## src/rtl/key_pkg.sv

```systemverilog
// Shared definitions for the per-key event generators: FSM state encoding,
// default press timing, and the counter-width helper.
package key_pkg;

  typedef enum logic [1:0] {
    IDLE    = 2'd0,
    PRESSED = 2'd1,
    HELD    = 2'd2
  } key_state_t;

  localparam int KEY_LONG_CYCLES_DEF   = 50_000_000;
  localparam int KEY_REPEAT_CYCLES_DEF = 10_000_000;

  // Counter must hold the larger of the two terminal counts.
  function automatic int key_cnt_width(input int long_c, input int rep_c);
    int m;
    m = (long_c > rep_c) ? long_c : rep_c;
    return $clog2(m + 1);
  endfunction

endpackage

```

## src/rtl/sync_2ff.sv

```systemverilog
// Generic two-flop level synchronizer, reset to 0. BYPASS=1 turns it into a
// plain wire for builds where the input is already in the clock domain.
module sync_2ff #(
  parameter int WIDTH  = 1,
  parameter bit BYPASS = 1'b0
) (
  input  logic             clk_i,
  input  logic             rst_ni,
  input  logic [WIDTH-1:0] d_i,
  output logic [WIDTH-1:0] q_o
);

  if (BYPASS) begin : g_bypass
    logic unused_s;
    assign unused_s = &{1'b0, clk_i, rst_ni};
    assign q_o      = d_i;
  end else begin : g_sync
    logic [WIDTH-1:0] meta_q;
    logic [WIDTH-1:0] sync_q;

    // Two-stage capture chain
    always_ff @(posedge clk_i or negedge rst_ni) begin
      if (!rst_ni) begin
        meta_q <= '0;
        sync_q <= '0;
      end else begin
        meta_q <= d_i;
        sync_q <= meta_q;
      end
    end

    assign q_o = sync_q;
  end

endmodule

```

## src/rtl/key_event_gen.sv

```systemverilog
// Turns a debounced key level into press/click/long/repeat/release pulses.
// Optional build macro KEY_EVENT_SYNC_EN adds a 2-flop input synchronizer.
module key_event_gen
  import key_pkg::*;
#(
  parameter int LONG_CYCLES   = KEY_LONG_CYCLES_DEF,
  parameter int REPEAT_CYCLES = KEY_REPEAT_CYCLES_DEF
) (
  input  logic clk,
  input  logic rst_n,
  input  logic key_in,
  output logic press_pulse,
  output logic click_pulse,
  output logic long_pulse,
  output logic repeat_pulse,
  output logic release_pulse,
  output logic held
);

  localparam int              CNT_W     = key_cnt_width(LONG_CYCLES, REPEAT_CYCLES);
  localparam bit              REPEAT_EN = (REPEAT_CYCLES != 0);
  localparam logic [CNT_W-1:0] LONG_LAST = CNT_W'(LONG_CYCLES - 1);
  localparam logic [CNT_W-1:0] REP_LAST  = REPEAT_EN ? CNT_W'(REPEAT_CYCLES - 1) : '0;

`ifdef KEY_EVENT_SYNC_EN
  localparam bit SYNC_BYPASS = 1'b0;
`else
  localparam bit SYNC_BYPASS = 1'b1;
`endif

  logic       key_s;
  key_state_t state_q, state_d;
  logic [CNT_W-1:0] cnt_q, cnt_d;
  logic press_d, click_d, long_d, repeat_d, release_d, held_d;
  logic press_q, click_q, long_q, repeat_q, release_q, held_q;

  sync_2ff #(
    .WIDTH  (1),
    .BYPASS (SYNC_BYPASS)
  ) u_sync (
    .clk_i  (clk),
    .rst_ni (rst_n),
    .d_i    (key_in),
    .q_o    (key_s)
  );

  // State, counter and registered outputs
  always_ff @(posedge clk or negedge rst_n) begin
    if (!rst_n) begin
      state_q   <= IDLE;
      cnt_q     <= '0;
      press_q   <= 1'b0;
      click_q   <= 1'b0;
      long_q    <= 1'b0;
      repeat_q  <= 1'b0;
      release_q <= 1'b0;
      held_q    <= 1'b0;
    end else begin
      state_q   <= state_d;
      cnt_q     <= cnt_d;
      press_q   <= press_d;
      click_q   <= click_d;
      long_q    <= long_d;
      repeat_q  <= repeat_d;
      release_q <= release_d;
      held_q    <= held_d;
    end
  end

  // Next state and counter; release takes priority over terminal count
  always_comb begin
    state_d = state_q;
    cnt_d   = cnt_q;
    case (state_q)
      IDLE: begin
        state_d = key_s ? PRESSED : IDLE;
        cnt_d   = '0;
      end
      PRESSED: begin
        if (!key_s) begin
          state_d = IDLE;
          cnt_d   = '0;
        end else if (cnt_q == LONG_LAST) begin
          state_d = HELD;
          cnt_d   = '0;
        end else begin
          cnt_d   = cnt_q + CNT_W'(1);
        end
      end
      HELD: begin
        if (!key_s) begin
          state_d = IDLE;
          cnt_d   = '0;
        end else if (!REPEAT_EN || (cnt_q == REP_LAST)) begin
          cnt_d   = '0;
        end else begin
          cnt_d   = cnt_q + CNT_W'(1);
        end
      end
      default: begin
        state_d = IDLE;
        cnt_d   = '0;
      end
    endcase
  end

  // Pulse decisions, registered on the same edge as the transition
  always_comb begin
    press_d   = 1'b0;
    click_d   = 1'b0;
    long_d    = 1'b0;
    repeat_d  = 1'b0;
    release_d = 1'b0;
    held_d    = (state_d != IDLE);
    case (state_q)
      IDLE: begin
        press_d = key_s;
      end
      PRESSED: begin
        click_d   = !key_s;
        release_d = !key_s;
        long_d    = key_s && (cnt_q == LONG_LAST);
      end
      HELD: begin
        release_d = !key_s;
        repeat_d  = key_s && REPEAT_EN && (cnt_q == REP_LAST);
      end
      default: begin
        press_d = 1'b0;
      end
    endcase
  end

  assign press_pulse   = press_q;
  assign click_pulse   = click_q;
  assign long_pulse    = long_q;
  assign repeat_pulse  = repeat_q;
  assign release_pulse = release_q;
  assign held          = held_q;

endmodule

```

## config.mk

```make
export PLATFORM = ihp-sg13g2
export DESIGN_NAME = key_event_gen
export DESIGN_NICKNAME = d
export VERILOG_FILES = /design/src/rtl/key_pkg.sv /design/src/rtl/sync_2ff.sv /design/src/rtl/key_event_gen.sv
export SDC_FILE = /design/constraint.sdc
export NUM_CORES = 1
export LEC_CHECK = 0
export BUFFER_PORTS_ARGS = -buffer_cell sg13g2_buf_4
export CAP_MARGIN = 20
export CORE_ASPECT_RATIO = 1.1
export CORE_MARGIN = 20
export CORE_UTILIZATION = 40
export CTS_CLUSTER_DIAMETER = 80
export CTS_CLUSTER_SIZE = 8
export DETAILED_ROUTE_END_ITERATION = 8
export HOLD_SLACK_MARGIN = 0.08
export SYNTH_ARGS = -nofsm -noshare
export SYNTH_HDL_FRONTEND = slang
export SYNTH_SLANG_ARGS = --single-unit
```

## constraint.sdc

```tcl
create_clock -name clk -period 2.65 [get_ports clk]
set_input_delay 0.265 -clock clk [delete_from_list [all_inputs] [get_ports clk]]
set_output_delay 0.265 -clock clk [all_outputs]
set_load 0.02 [all_outputs]
```

==> metrics.json, run 1 <==
{
  "worst_ep_arrival_time_ns": 1.59,
  "yosys-top-cells-area": "dfrbpq_1 (55%), xor2_1 (8.6%), nor2_1 (7.0%), nand4_1 (4.7%), xnor2_1 (3.4%)",
  "std_cell_rows": 23,
  "tightestPinTransition_ns": 0.3387,
  "cts.clk_slew.worst_paths_ns": 0.04,
  "yosysWarningCount": 1,
  "postRouteWirelength_um": 4413,
  "worst-r2r-setup-slack_ns": 1.15,
  "globalRoutemetal4Util": 0,
  "preCtsSetupSlack_ns": 1.176,
  "fin_nets": 195,
  "worst_path_most_repeated_cell": "and4_1",
  "synth_ff_type": "dfrbpq_1",
  "clock_path_buffers": 2,
  "power_density_mw_per_mm2": 293.3,
  "cts_htree_levels": 3,
  "holdPathStages": 2,
  "drv_fanout": 0,
  "post_cts_repair_resize_count": 0,
  "finalHoldWorstSlack_ns": 0.1908,
  "leakagePower_nw": 254.1,
  "utilization": 0.4633,
  "die_h_um": 131.3,
  "critPathRequiredTime_ns": 2.74,
  "yosys.area.top_type_share": 0.5500,
  "final-setup-viol-count": 0,
  "syn-instance-count": 168,
  "floorplan.initialDensity": 0.4219,
  "number_of_clock_buffers_inserted_by_tritoncts": 9,
  "clock_tree.root_cell": "buf_4",
  "grtUsagemetal2": 0.1055,
  "clock.fmax_mhz": 667.0,
  "grt_first_pass_wirelength_um": 7221,
  "stdcell_area_mm2": 0.003326,
  "criticalPathCategory": "reg -> reg",
  "timing.critical_path.cells": "and4_1 > and4_1 > nand3_1 > a22oi_1 > nor2_1",
  "route.detailed.drc": 0,
  "fin_tns_setup_ns": 0,
  "postPlaceCellArea_mm2": 0.003163,
  "critical_path_peak_fanout": 6,
  "min_delay_worst_endpoint": "release_pulse",
  "syn_area_per_cell_um2": 18.03,
  "n_fill_cell": 418,
  "yosysUniqueCellTypes": 23,
  "finalHoldViolCount": 0,
  "grt_pass1_vias": 1216,
  "weighted_congestion_reported_at_the_end_of_routability_driven_placement": 0.4941,
  "detail-route-antenna-nets": 0,
  "netlist_area_mm2": 0.003028,
  "r2r_start": "cnt_q[0]",
  "grt_setup_unrepaired": "no",
  "clock_latency_ns": 0.22,
  "reg2reg_depth": 5,
  "post-route-min-period_ns": 1.499,
  "post_syn_nets": 171,
  "antennaDiodeCount": 0,
  "hp-class": "in -> reg",
  "drtPass1Iterations": 4,
  "power.ir.vdd_worst_v": 0.003224,
  "outcome": "completed",
  "drt-initial-drc-count": 58,
  "slowest_delay_ns": 0.35,
  "io_buffer_count": 8,
  "timing.critical_path.slowest_stage_cell": "a22oi_1",
  "vias_per_cell": 6.153,
  "reg2reg_to": "cnt_q[7]",
  "clock_sinks": 34,
  "tritoncts": "done",
  "worstPathBufferInverterCount": 0,
  "groute.usage.overall": 0.04050,
  "final_layout_size_suffix_gt1_frac": 0.09694,
  "wl_per_cell_um": 22.52,
  "route.vias.total": 1206,
  "post-route-period-util": 0.5657,
  "placeableCoreArea_mm2": 0.007178,
  "maxCapViolCount": 0,
  "die_width_um": 123.0,
  "synth-seq-cells": 34,
  "critical_path.top_delay_family": "simple AND/OR/NAND/NOR gates",
  "groute.layer.metal3.usage": 0.06218,
  "die-area_mm2": 0.01614,
  "io_pins": 9,
  "synthMostInstantiatedCell": "dfrbpq_1",
  "maximum_number_of_pins_on_one_net_before_global_route_repair": 9,
  "finalClockSkew_ns": 0.006379,
  "area_growth_pct": 9.826,
  "fin_ws_ns": 1.151,
  "startpoint_of_the_worst_hold_path": "key_in",
  "max-slew-margin-rel": 0.8649,
  "global_route.peak_usage_layer": "Metal2",
  "grt.overflow.total": 0,
  "synth_area_leader_cell": "dfrbpq_1",
  "grt_antenna_before_repair": 0,
  "postCtsHoldBufs": 0,
  "synth-seq-area-share": 0.5500,
  "critical_path.startpoint_type": "flip-flop",
  "postCtsSetupBuffers": 0,
  "cp-end-kind": "flip-flop",
  "nWellTaps": 0,
  "final-max-slew-violation-count": 0,
  "place.detailed.hpwl_um": 3281,
  "synth_top_cells_by_count": "dfrbpq_1 (34), nor2_1 (29), xor2_1 (18), nand4_1 (13), nand2b_1 (9)"
}
power breakdown:
group / switching, mW / internal, mW
clock: 0.121 / 0.131
combinational: 0.0160 / 0.00832
sequential: 0.00250 / 0.697
total: 0.139 / 0.836
stage by stage:
stage | std cells | power, mW
2_1_floorplan | 168 | 0.7158
3_3_place_gp | 181 | 0.7313
3_5_place_dp | 181 | 0.7321
4_1_cts | 196 | 0.9853
5_1_grt | 196 | 1.009
6_report | 196 | 0.9755
registers in the layout, summed over array words and instances (netlist names):
name / count
held: 1
press_pulse: 1
state_q: 2
long_pulse: 1
repeat_pulse: 1
click_pulse: 1
cnt_q: 26
release_pulse: 1
how the worst max path moves through the flow:
stage	cells after the start	to	slack (ns)	start
finish	5	cnt_q[7]	1.15	cnt_q[0]
global placement	5	cnt_q[7]	1.21	cnt_q[2]
global route	7	cnt_q[23]	1.02	cnt_q[0]
CTS	7	cnt_q[23]	1.15	cnt_q[0]
detailed placement	7	cnt_q[23]	1.18	cnt_q[0]
floorplan	6	cnt_q[18]	1.46	cnt_q[1]
per-layer routing:
layer	part of all wire	up-vias	wire length [um]
Metal1	-	652	-
Metal2	0.55	539	2444
Metal4	0.014	0	62
Metal3	0.43	15	1906
Metal5	0	-	0
logic make-up after synthesis:
logic type,count (synthesis),synth area share
flip-flops,34,0.5500
AO/OA/AOI/OAI,8,0.02455
buffers and inverters,7,0.02037
XOR/XNOR,25,0.1198
AND/OR/NAND/NOR,94,0.2852
cell type report:
cell class	count	area (um2)	area share
Timing Repair Buffer	16	174.2	0.05237
Sequential cell	34	1666	0.5008
Clock buffer	9	130.6	0.03928
Multi-Input combinational cell	127	1301	0.3912
Clock inverter	6	32.66	0.009820
Inverter	4	21.77	0.006547
worst reg2reg max path, stage delays in order (launching register included):
cell	delay (ns)
dfrbpq_1	0.24
and4_1	0.18
and4_1	0.25
nand3_1	0.23
a22oi_1	0.35
nor2_1	0.11
layout by cell type (no fill, tap or decap), drive strengths merged, types with 4 or more instances in the layout:
cell type / n
nor4: 5
and2: 5
nand4: 13
nor2: 29
or2: 4
nand3: 7
a21oi: 5
buf: 25
nor2b: 4
inv: 10
nand2b: 9
xor2: 18
nor3: 5
xnor2: 7
dfrbpq: 34
nand2: 8
Note: power is estimated with default switching activity, not from simulation.
==> inputs of run 2 (changes only) <==
- ABC_AREA: default -> 1
- clock period: 2.65 -> 1.5 ns (I/O delays scaled with it)
==> metrics.json, run 2 <==
{
  "multi_input_gate_area_in_the_final_layout_mm2": 0.001063,
  "clock_path_buffers": 2,
  "place.detailed.hpwl_um": 3429,
  "grt_first_pass_wirelength_um": 7524,
  "antennaDiodeCount": 0,
  "yosys.area.top_type_share": 0.5795,
  "critical_path.startpoint_type": "flip-flop",
  "power.ir.vdd_worst_v": 0.003304,
  "detailroute.wirelength.metal3_um": 2042,
  "tightestPinTransition_ns": 0.2305,
  "synth-seq-area-share": 0.5795,
  "groute.usage.overall": 0.04547,
  "instances_no_fill": 235,
  "preCtsSetupSlack_ns": -0.03088,
  "clock_latency_ns": 0.22,
  "worst_path_most_repeated_cell": "nor3_2",
  "post_syn_nets": 188,
  "synth_area_leader_cell": "dfrbpq_1",
  "cell_count_post_placement": 213,
  "cts_htree_levels": 3,
  "clock.fmax_mhz": 663.8,
  "synth_ff_type": "dfrbpq_1",
  "drtPass1Iterations": 4,
  "outcome": "complete, but fails checks",
  "synth_xor_area_frac": 0,
  "fin_nets": 234,
  "synth_comb_area_leader": "simple AND/OR/NAND/NOR gates",
  "routedLengthmetal2_um": 2391,
  "wl_per_cell_um": 19.18,
  "largest_register_ffs": 26,
  "postRouteWirelength_um": 4507,
  "synth_simple_gate_area_share": 0.3213,
  "violations": "setup timing",
  "area_growth_pct": 18.50,
  "final-setup-viol-count": 1,
  "fin_ws_ns": -0.006511,
  "final_layout_size_suffix_gt1_frac": 0.1532,
  "syn_area_per_cell_um2": 15.54,
  "nWellTaps": 0,
  "largest_register": "cnt_q",
  "timing.critical_path.cells": "nand3_1 > nor3_2 > nand4_1 > buf_2 > nor2_2 > nand2b_2 > nor3_2 > nand3_1 > buf_4 > nor3_2 > nand4_1 > nor2b_1",
  "cts.clk_slew.worst_paths_ns": 0.04,
  "reg_top3": "cnt_q (26), state_q (2)",
  "max-slew-margin-rel": 0.9081,
  "post-route-period-util": 1.004,
  "power_density_mw_per_mm2": 519.7,
  "grt_antenna_before_repair": 0,
  "syn-instance-count": 185,
  "maxCapViolCount": 0,
  "timing.critical_path.slowest_stage_cell": "dfrbpq_2",
  "synth_top_cells_by_count": "dfrbpq_1 (34), nor2_1 (34), inv_1 (31), nor3_1 (24), nand2_1 (22)",
  "most-common-layout-cells": "inv_1 (36), nor2_1 (32), dfrbpq_1 (32)",
  "final-max-slew-violation-count": 0,
  "drt-initial-drc-count": 75,
  "netlist_area_mm2": 0.002874,
  "layout_commonest_cell": "inv_1",
  "clock_tree.root_cell": "buf_4",
  "n_fill_cell": 410,
  "die_h_um": 128.9,
  "detail-route-antenna-nets": 0,
  "route.vias.total": 1289,
  "grt.overflow.total": 0,
  "metal4_wirelength_um": 73,
  "hp-class": "in -> async",
  "die-area_mm2": 0.01557,
  "std_cell_rows": 22,
  "cp-end-kind": "flip-flop",
  "worst_ep_arrival_time_ns": 1.62,
  "finalHoldViolCount": 0,
  "critPathRequiredTime_ns": 1.61,
  "tritoncts": "done",
  "leakagePower_nw": 215.9,
  "finalClockSkew_ns": 0.003753,
  "grt_setup_unrepaired": "yes",
  "number_of_clock_buffers_inserted_by_tritoncts": 9,
  "slowest_delay_ns": 0.19,
  "floorplan.initialDensity": 0.4286,
  "die_width_um": 120.8,
  "grt_pass1_vias": 1361,
  "critical_path_peak_fanout": 3,
  "clock_sinks": 34,
  "criticalPathCategory": "reg -> reg",
  "post-route-min-period_ns": 1.507,
  "synth-compound-area-share": 0.03788,
  "io_buffer_count": 8,
  "maximum_number_of_pins_on_one_net_before_global_route_repair": 9,
  "synth.area.mux_share": 0,
  "ff_latch_area_mm2": 0.001669,
  "placeableCoreArea_mm2": 0.006706,
  "yosysWarningCount": 1,
  "route.detailed.drc": 0,
  "yosysUniqueCellTypes": 19,
  "io_pins": 9,
  "synth-seq-cells": 34,
  "weighted_congestion_reported_at_the_end_of_routability_driven_placement": 0.4634,
  "drv_fanout": 0,
  "yosys-top-cells-area": "dfrbpq_1 (58%), nor2_1 (8.6%), nor3_1 (7.6%), inv_1 (5.9%), nand2_1 (5.6%)",
  "vias_per_cell": 5.485
}
==> run 2: cell count changes after synthesis, sizes merged, moves of 7 or more <==
cell / change
inv: +27
nand2: +15
nand4: -8
nor3: +23
xnor2: -7
xor2: -18
==> run 2: kinds of logic after synthesis <==
family,after synthesis
simple gates,107
buf+inv,32
compound gates,12
flops,34
==> run 2: layout make-up <==
class                      instances  share of cell area
multi-input combinational        119              0.3122
sequential                        34              0.4901
clock buffer                       9             0.03836
inverter                          31             0.05008
clock inverter                     6            0.009590
timing repair buffer              36             0.09963
==> run 2: path summary, 6_finish.rpt <==
check	startpoint	endpoint	slack [ns]	depth (start not counted)
min in group clk	state_q[1]	click_pulse	0.27	1
setup reg to reg	cnt_q[2]	cnt_q[25]	-0.007	12
max in group asynchronous	rst_n	cnt_q[19]	1.06	2
setup / recovery	cnt_q[2]	cnt_q[25]	-0.007	12
hold / removal	rst_n	cnt_q[23]	0.14	1
hold reg to reg	state_q[1]	click_pulse	0.27	1
==> run 2: routing by layer <==
metal   track usage  share of wire
Metal2       0.1139           0.53
Metal4            0          0.016
Metal5            0              0
Metal3      0.07297           0.45
==> run 2: power breakdown <==
part | switching [mW] | internal [mW] | total, mW
combinational | 0.0484 | 0.0300 | 0.0784
sequential | 0.00491 | 1.25 | 1.25
clock | 0.208 | 0.231 | 0.439
==> run 2: repair_timing <==
item	in CTS	in global routing
endpoints found under the hold margin	1	0
setup buffers	0	6
gates resized for setup	1	9
cloned	0	0
pin swaps	0	7
hold buffers	1	0
endpoints found under the setup margin	2	18
==> run 2: worst max-delay path, delay by kind of cell, from the launching register on <==
kind                   cells  cell delay [ns]
flip-flops                 1             0.19
AND/OR/NAND/NOR           10             1.02
buffers and inverters      2             0.21
==> run 2: per-stage QoR <==
| stage | power (mW) | hold WS, ns | util | setup TNS (ns) | area [um2] |
|---|---|---|---|---|---|
| after floorplan | 1.298 | 0.2146 | - | 0 | 2874 |
| after global placement | 1.343 | 0.2586 | 0.4675 | -0.005688 | 3135 |
| after detailed placement | 1.344 | 0.2565 | 0.4675 | -0.03088 | 3135 |
| after CTS | 1.787 | 0.1347 | 0.4949 | -0.01467 | 3319 |
| after global routing | 1.838 | 0.1202 | 0.5078 | -0.5822 | 3406 |
| final | 1.770 | 0.1407 | 0.5078 | -0.006511 | 3406 |
==> inputs of run 3 (changes only) <==
- ABC_AREA: 1 -> default
==> metrics.json, run 3 (synthesis results as in run 1) <==
{
  "outcome": "completed",
  "clock_path_buffers": 2,
  "std_cell_rows": 23,
  "cts_htree_levels": 3,
  "post-route-min-period_ns": 1.333,
  "weighted_congestion_reported_at_the_end_of_routability_driven_placement": 0.4949,
  "nWellTaps": 0,
  "die-area_mm2": 0.01614,
  "largest_register": "cnt_q",
  "finalHoldViolCount": 0,
  "number_of_clock_buffers_inserted_by_tritoncts": 9,
  "fin_tns_setup_ns": 0,
  "die_width_um": 123.0,
  "route.detailed.drc": 0,
  "die_h_um": 131.3,
  "floorplan.initialDensity": 0.4219,
  "finalClockSkew_ns": 0.005302,
  "n_fill_cell": 422,
  "ff_latch_area_mm2": 0.001666,
  "grt_antenna_before_repair": 0,
  "wl_per_cell_um": 21.64,
  "worst_ep_arrival_time_ns": 1.43,
  "tightestPinTransition_ns": 0.3135,
  "layout_commonest_cell": "dfrbpq_1",
  "drt-initial-drc-count": 36,
  "area_growth_pct": 12.10,
  "multi_input_gate_area_in_the_final_layout_mm2": 0.001301,
  "vias_per_cell": 6.137,
  "place.detailed.hpwl_um": 3303,
  "grt_first_pass_wirelength_um": 7344,
  "antennaDiodeCount": 0,
  "drv_fanout": 0,
  "grt_pass1_vias": 1280,
  "most-common-layout-cells": "dfrbpq_1 (34), nor2_1 (29), xor2_1 (18)",
  "route.vias.total": 1252,
  "max-slew-margin-rel": 0.8750,
  "hp-class": "in -> async",
  "grt.overflow.total": 0,
  "stdcell_area_mm2": 0.003395,
  "clock_sinks": 34,
  "final_layout_size_suffix_gt1_frac": 0.09804,
  "grt_setup_unrepaired": "no",
  "critPathRequiredTime_ns": 1.60,
  "r2r_start": "cnt_q[0]",
  "critical_path.startpoint_type": "flip-flop",
  "criticalPathCategory": "reg -> reg",
  "maximum_number_of_pins_on_one_net_before_global_route_repair": 9,
  "postPlaceCellArea_mm2": 0.003201,
  "postRouteWirelength_um": 4415,
  "power_density_mw_per_mm2": 508.6,
  "tritoncts": "done",
  "groute.usage.overall": 0.04137,
  "placeableCoreArea_mm2": 0.007178,
  "drtPass1Iterations": 4,
  "clock_latency_ns": 0.22,
  "timing.critical_path.from": "cnt_q[0]",
  "io_buffer_count": 8,
  "detail-route-antenna-nets": 0,
  "post_cts_repair_resize_count": 0,
  "cp-end-kind": "flip-flop",
  "cts.clk_slew.worst_paths_ns": 0.04,
  "final-setup-viol-count": 0,
  "io_pins": 9,
  "fin_nets": 203,
  "leakagePower_nw": 249.0,
  "reg_top3": "cnt_q (26), state_q (2)",
  "critical_path_peak_fanout": 6,
  "largest_register_ffs": 26,
  "final-max-slew-violation-count": 0,
  "finalHoldWorstSlack_ns": 0.1289,
  "maxCapViolCount": 0,
  "power.ir.vdd_worst_v": 0.002882,
  "post-route-period-util": 0.8886,
  "clock_tree.root_cell": "buf_4",
  "clock.fmax_mhz": 750.3
}
## run 3: changes by cell type in the layout (fill, tap and decap cells not counted), moves of 6 or more
cell      previous run  this run
buf_1               24        14
nor3_1              22         5
nand2_1             21         8
nand4_1              5        13
nor3_2               6         0
xor2_1               0        18
inv_1               36        10
xnor2_1              0         7
nand2b_1             3         9
## run 3: through the flow
step	power, mW	cells	utilization	setup slack (ns)
detailed placement	1.295	186	0.4459	0.1294
floorplan	1.265	168	-	0.3105
global route	1.778	204	0.4730	0.02138
CTS	1.742	202	0.4709	0.1059
global placement	1.294	186	0.4459	0.1731
finish	1.727	204	0.4730	0.1672
## run 3: final timing paths
kind | to | slack [ns] | depth (start not counted)
setup / recovery | cnt_q[21] | 0.17 | 6
hold reg to reg | press_pulse | 0.33 | 1
max in group asynchronous | state_q[1] | 0.95 | 3
setup reg to reg | cnt_q[21] | 0.17 | 6
min in group clk | press_pulse | 0.33 | 1
hold / removal | cnt_q[17] | 0.13 | 1
## run 3: power by group
group / switching, mW / internal, mW / total (mW)
Sequential: 0.00438 / 1.23 / 1.24
Clock: 0.213 / 0.231 / 0.445
Combinational: 0.0291 / 0.0176 / 0.0467
## run 3: area by class of cell
| type | count | share of cell area |
|---|---|---|
| multi-input combinational | 127 | 0.3832 |
| inverter | 4 | 0.006414 |
| timing repair buffer | 24 | 0.07162 |
| sequential | 34 | 0.4906 |
| clock inverter | 6 | 0.009621 |
| clock buffer | 9 | 0.03848 |
## run 3: what timing repair did
item,4_1_cts,5_1_grt
setup buffers,0,2
hold endpoints to repair,2,0
hold buffers,1,0
setup endpoints to repair,0,3
## run 3: per-layer routing
metal / GRT usage / routed length, um / up-vias
Metal5: 0 / 0 / -
Metal4: 0 / 76 / 0
Metal3: 0.06607 / 1976 / 16
Metal2: 0.1043 / 2362 / 568
Metal1: - / - / 668
## run 3: worst max-delay path: stages, from the launching register on
cell and delay, ns:
dfrbpq_1 0.24, nand4_1 0.20, nor4_2 0.22, buf_1 0.18
nand4_1 0.17, xor2_1 0.13, nor2_1 0.06
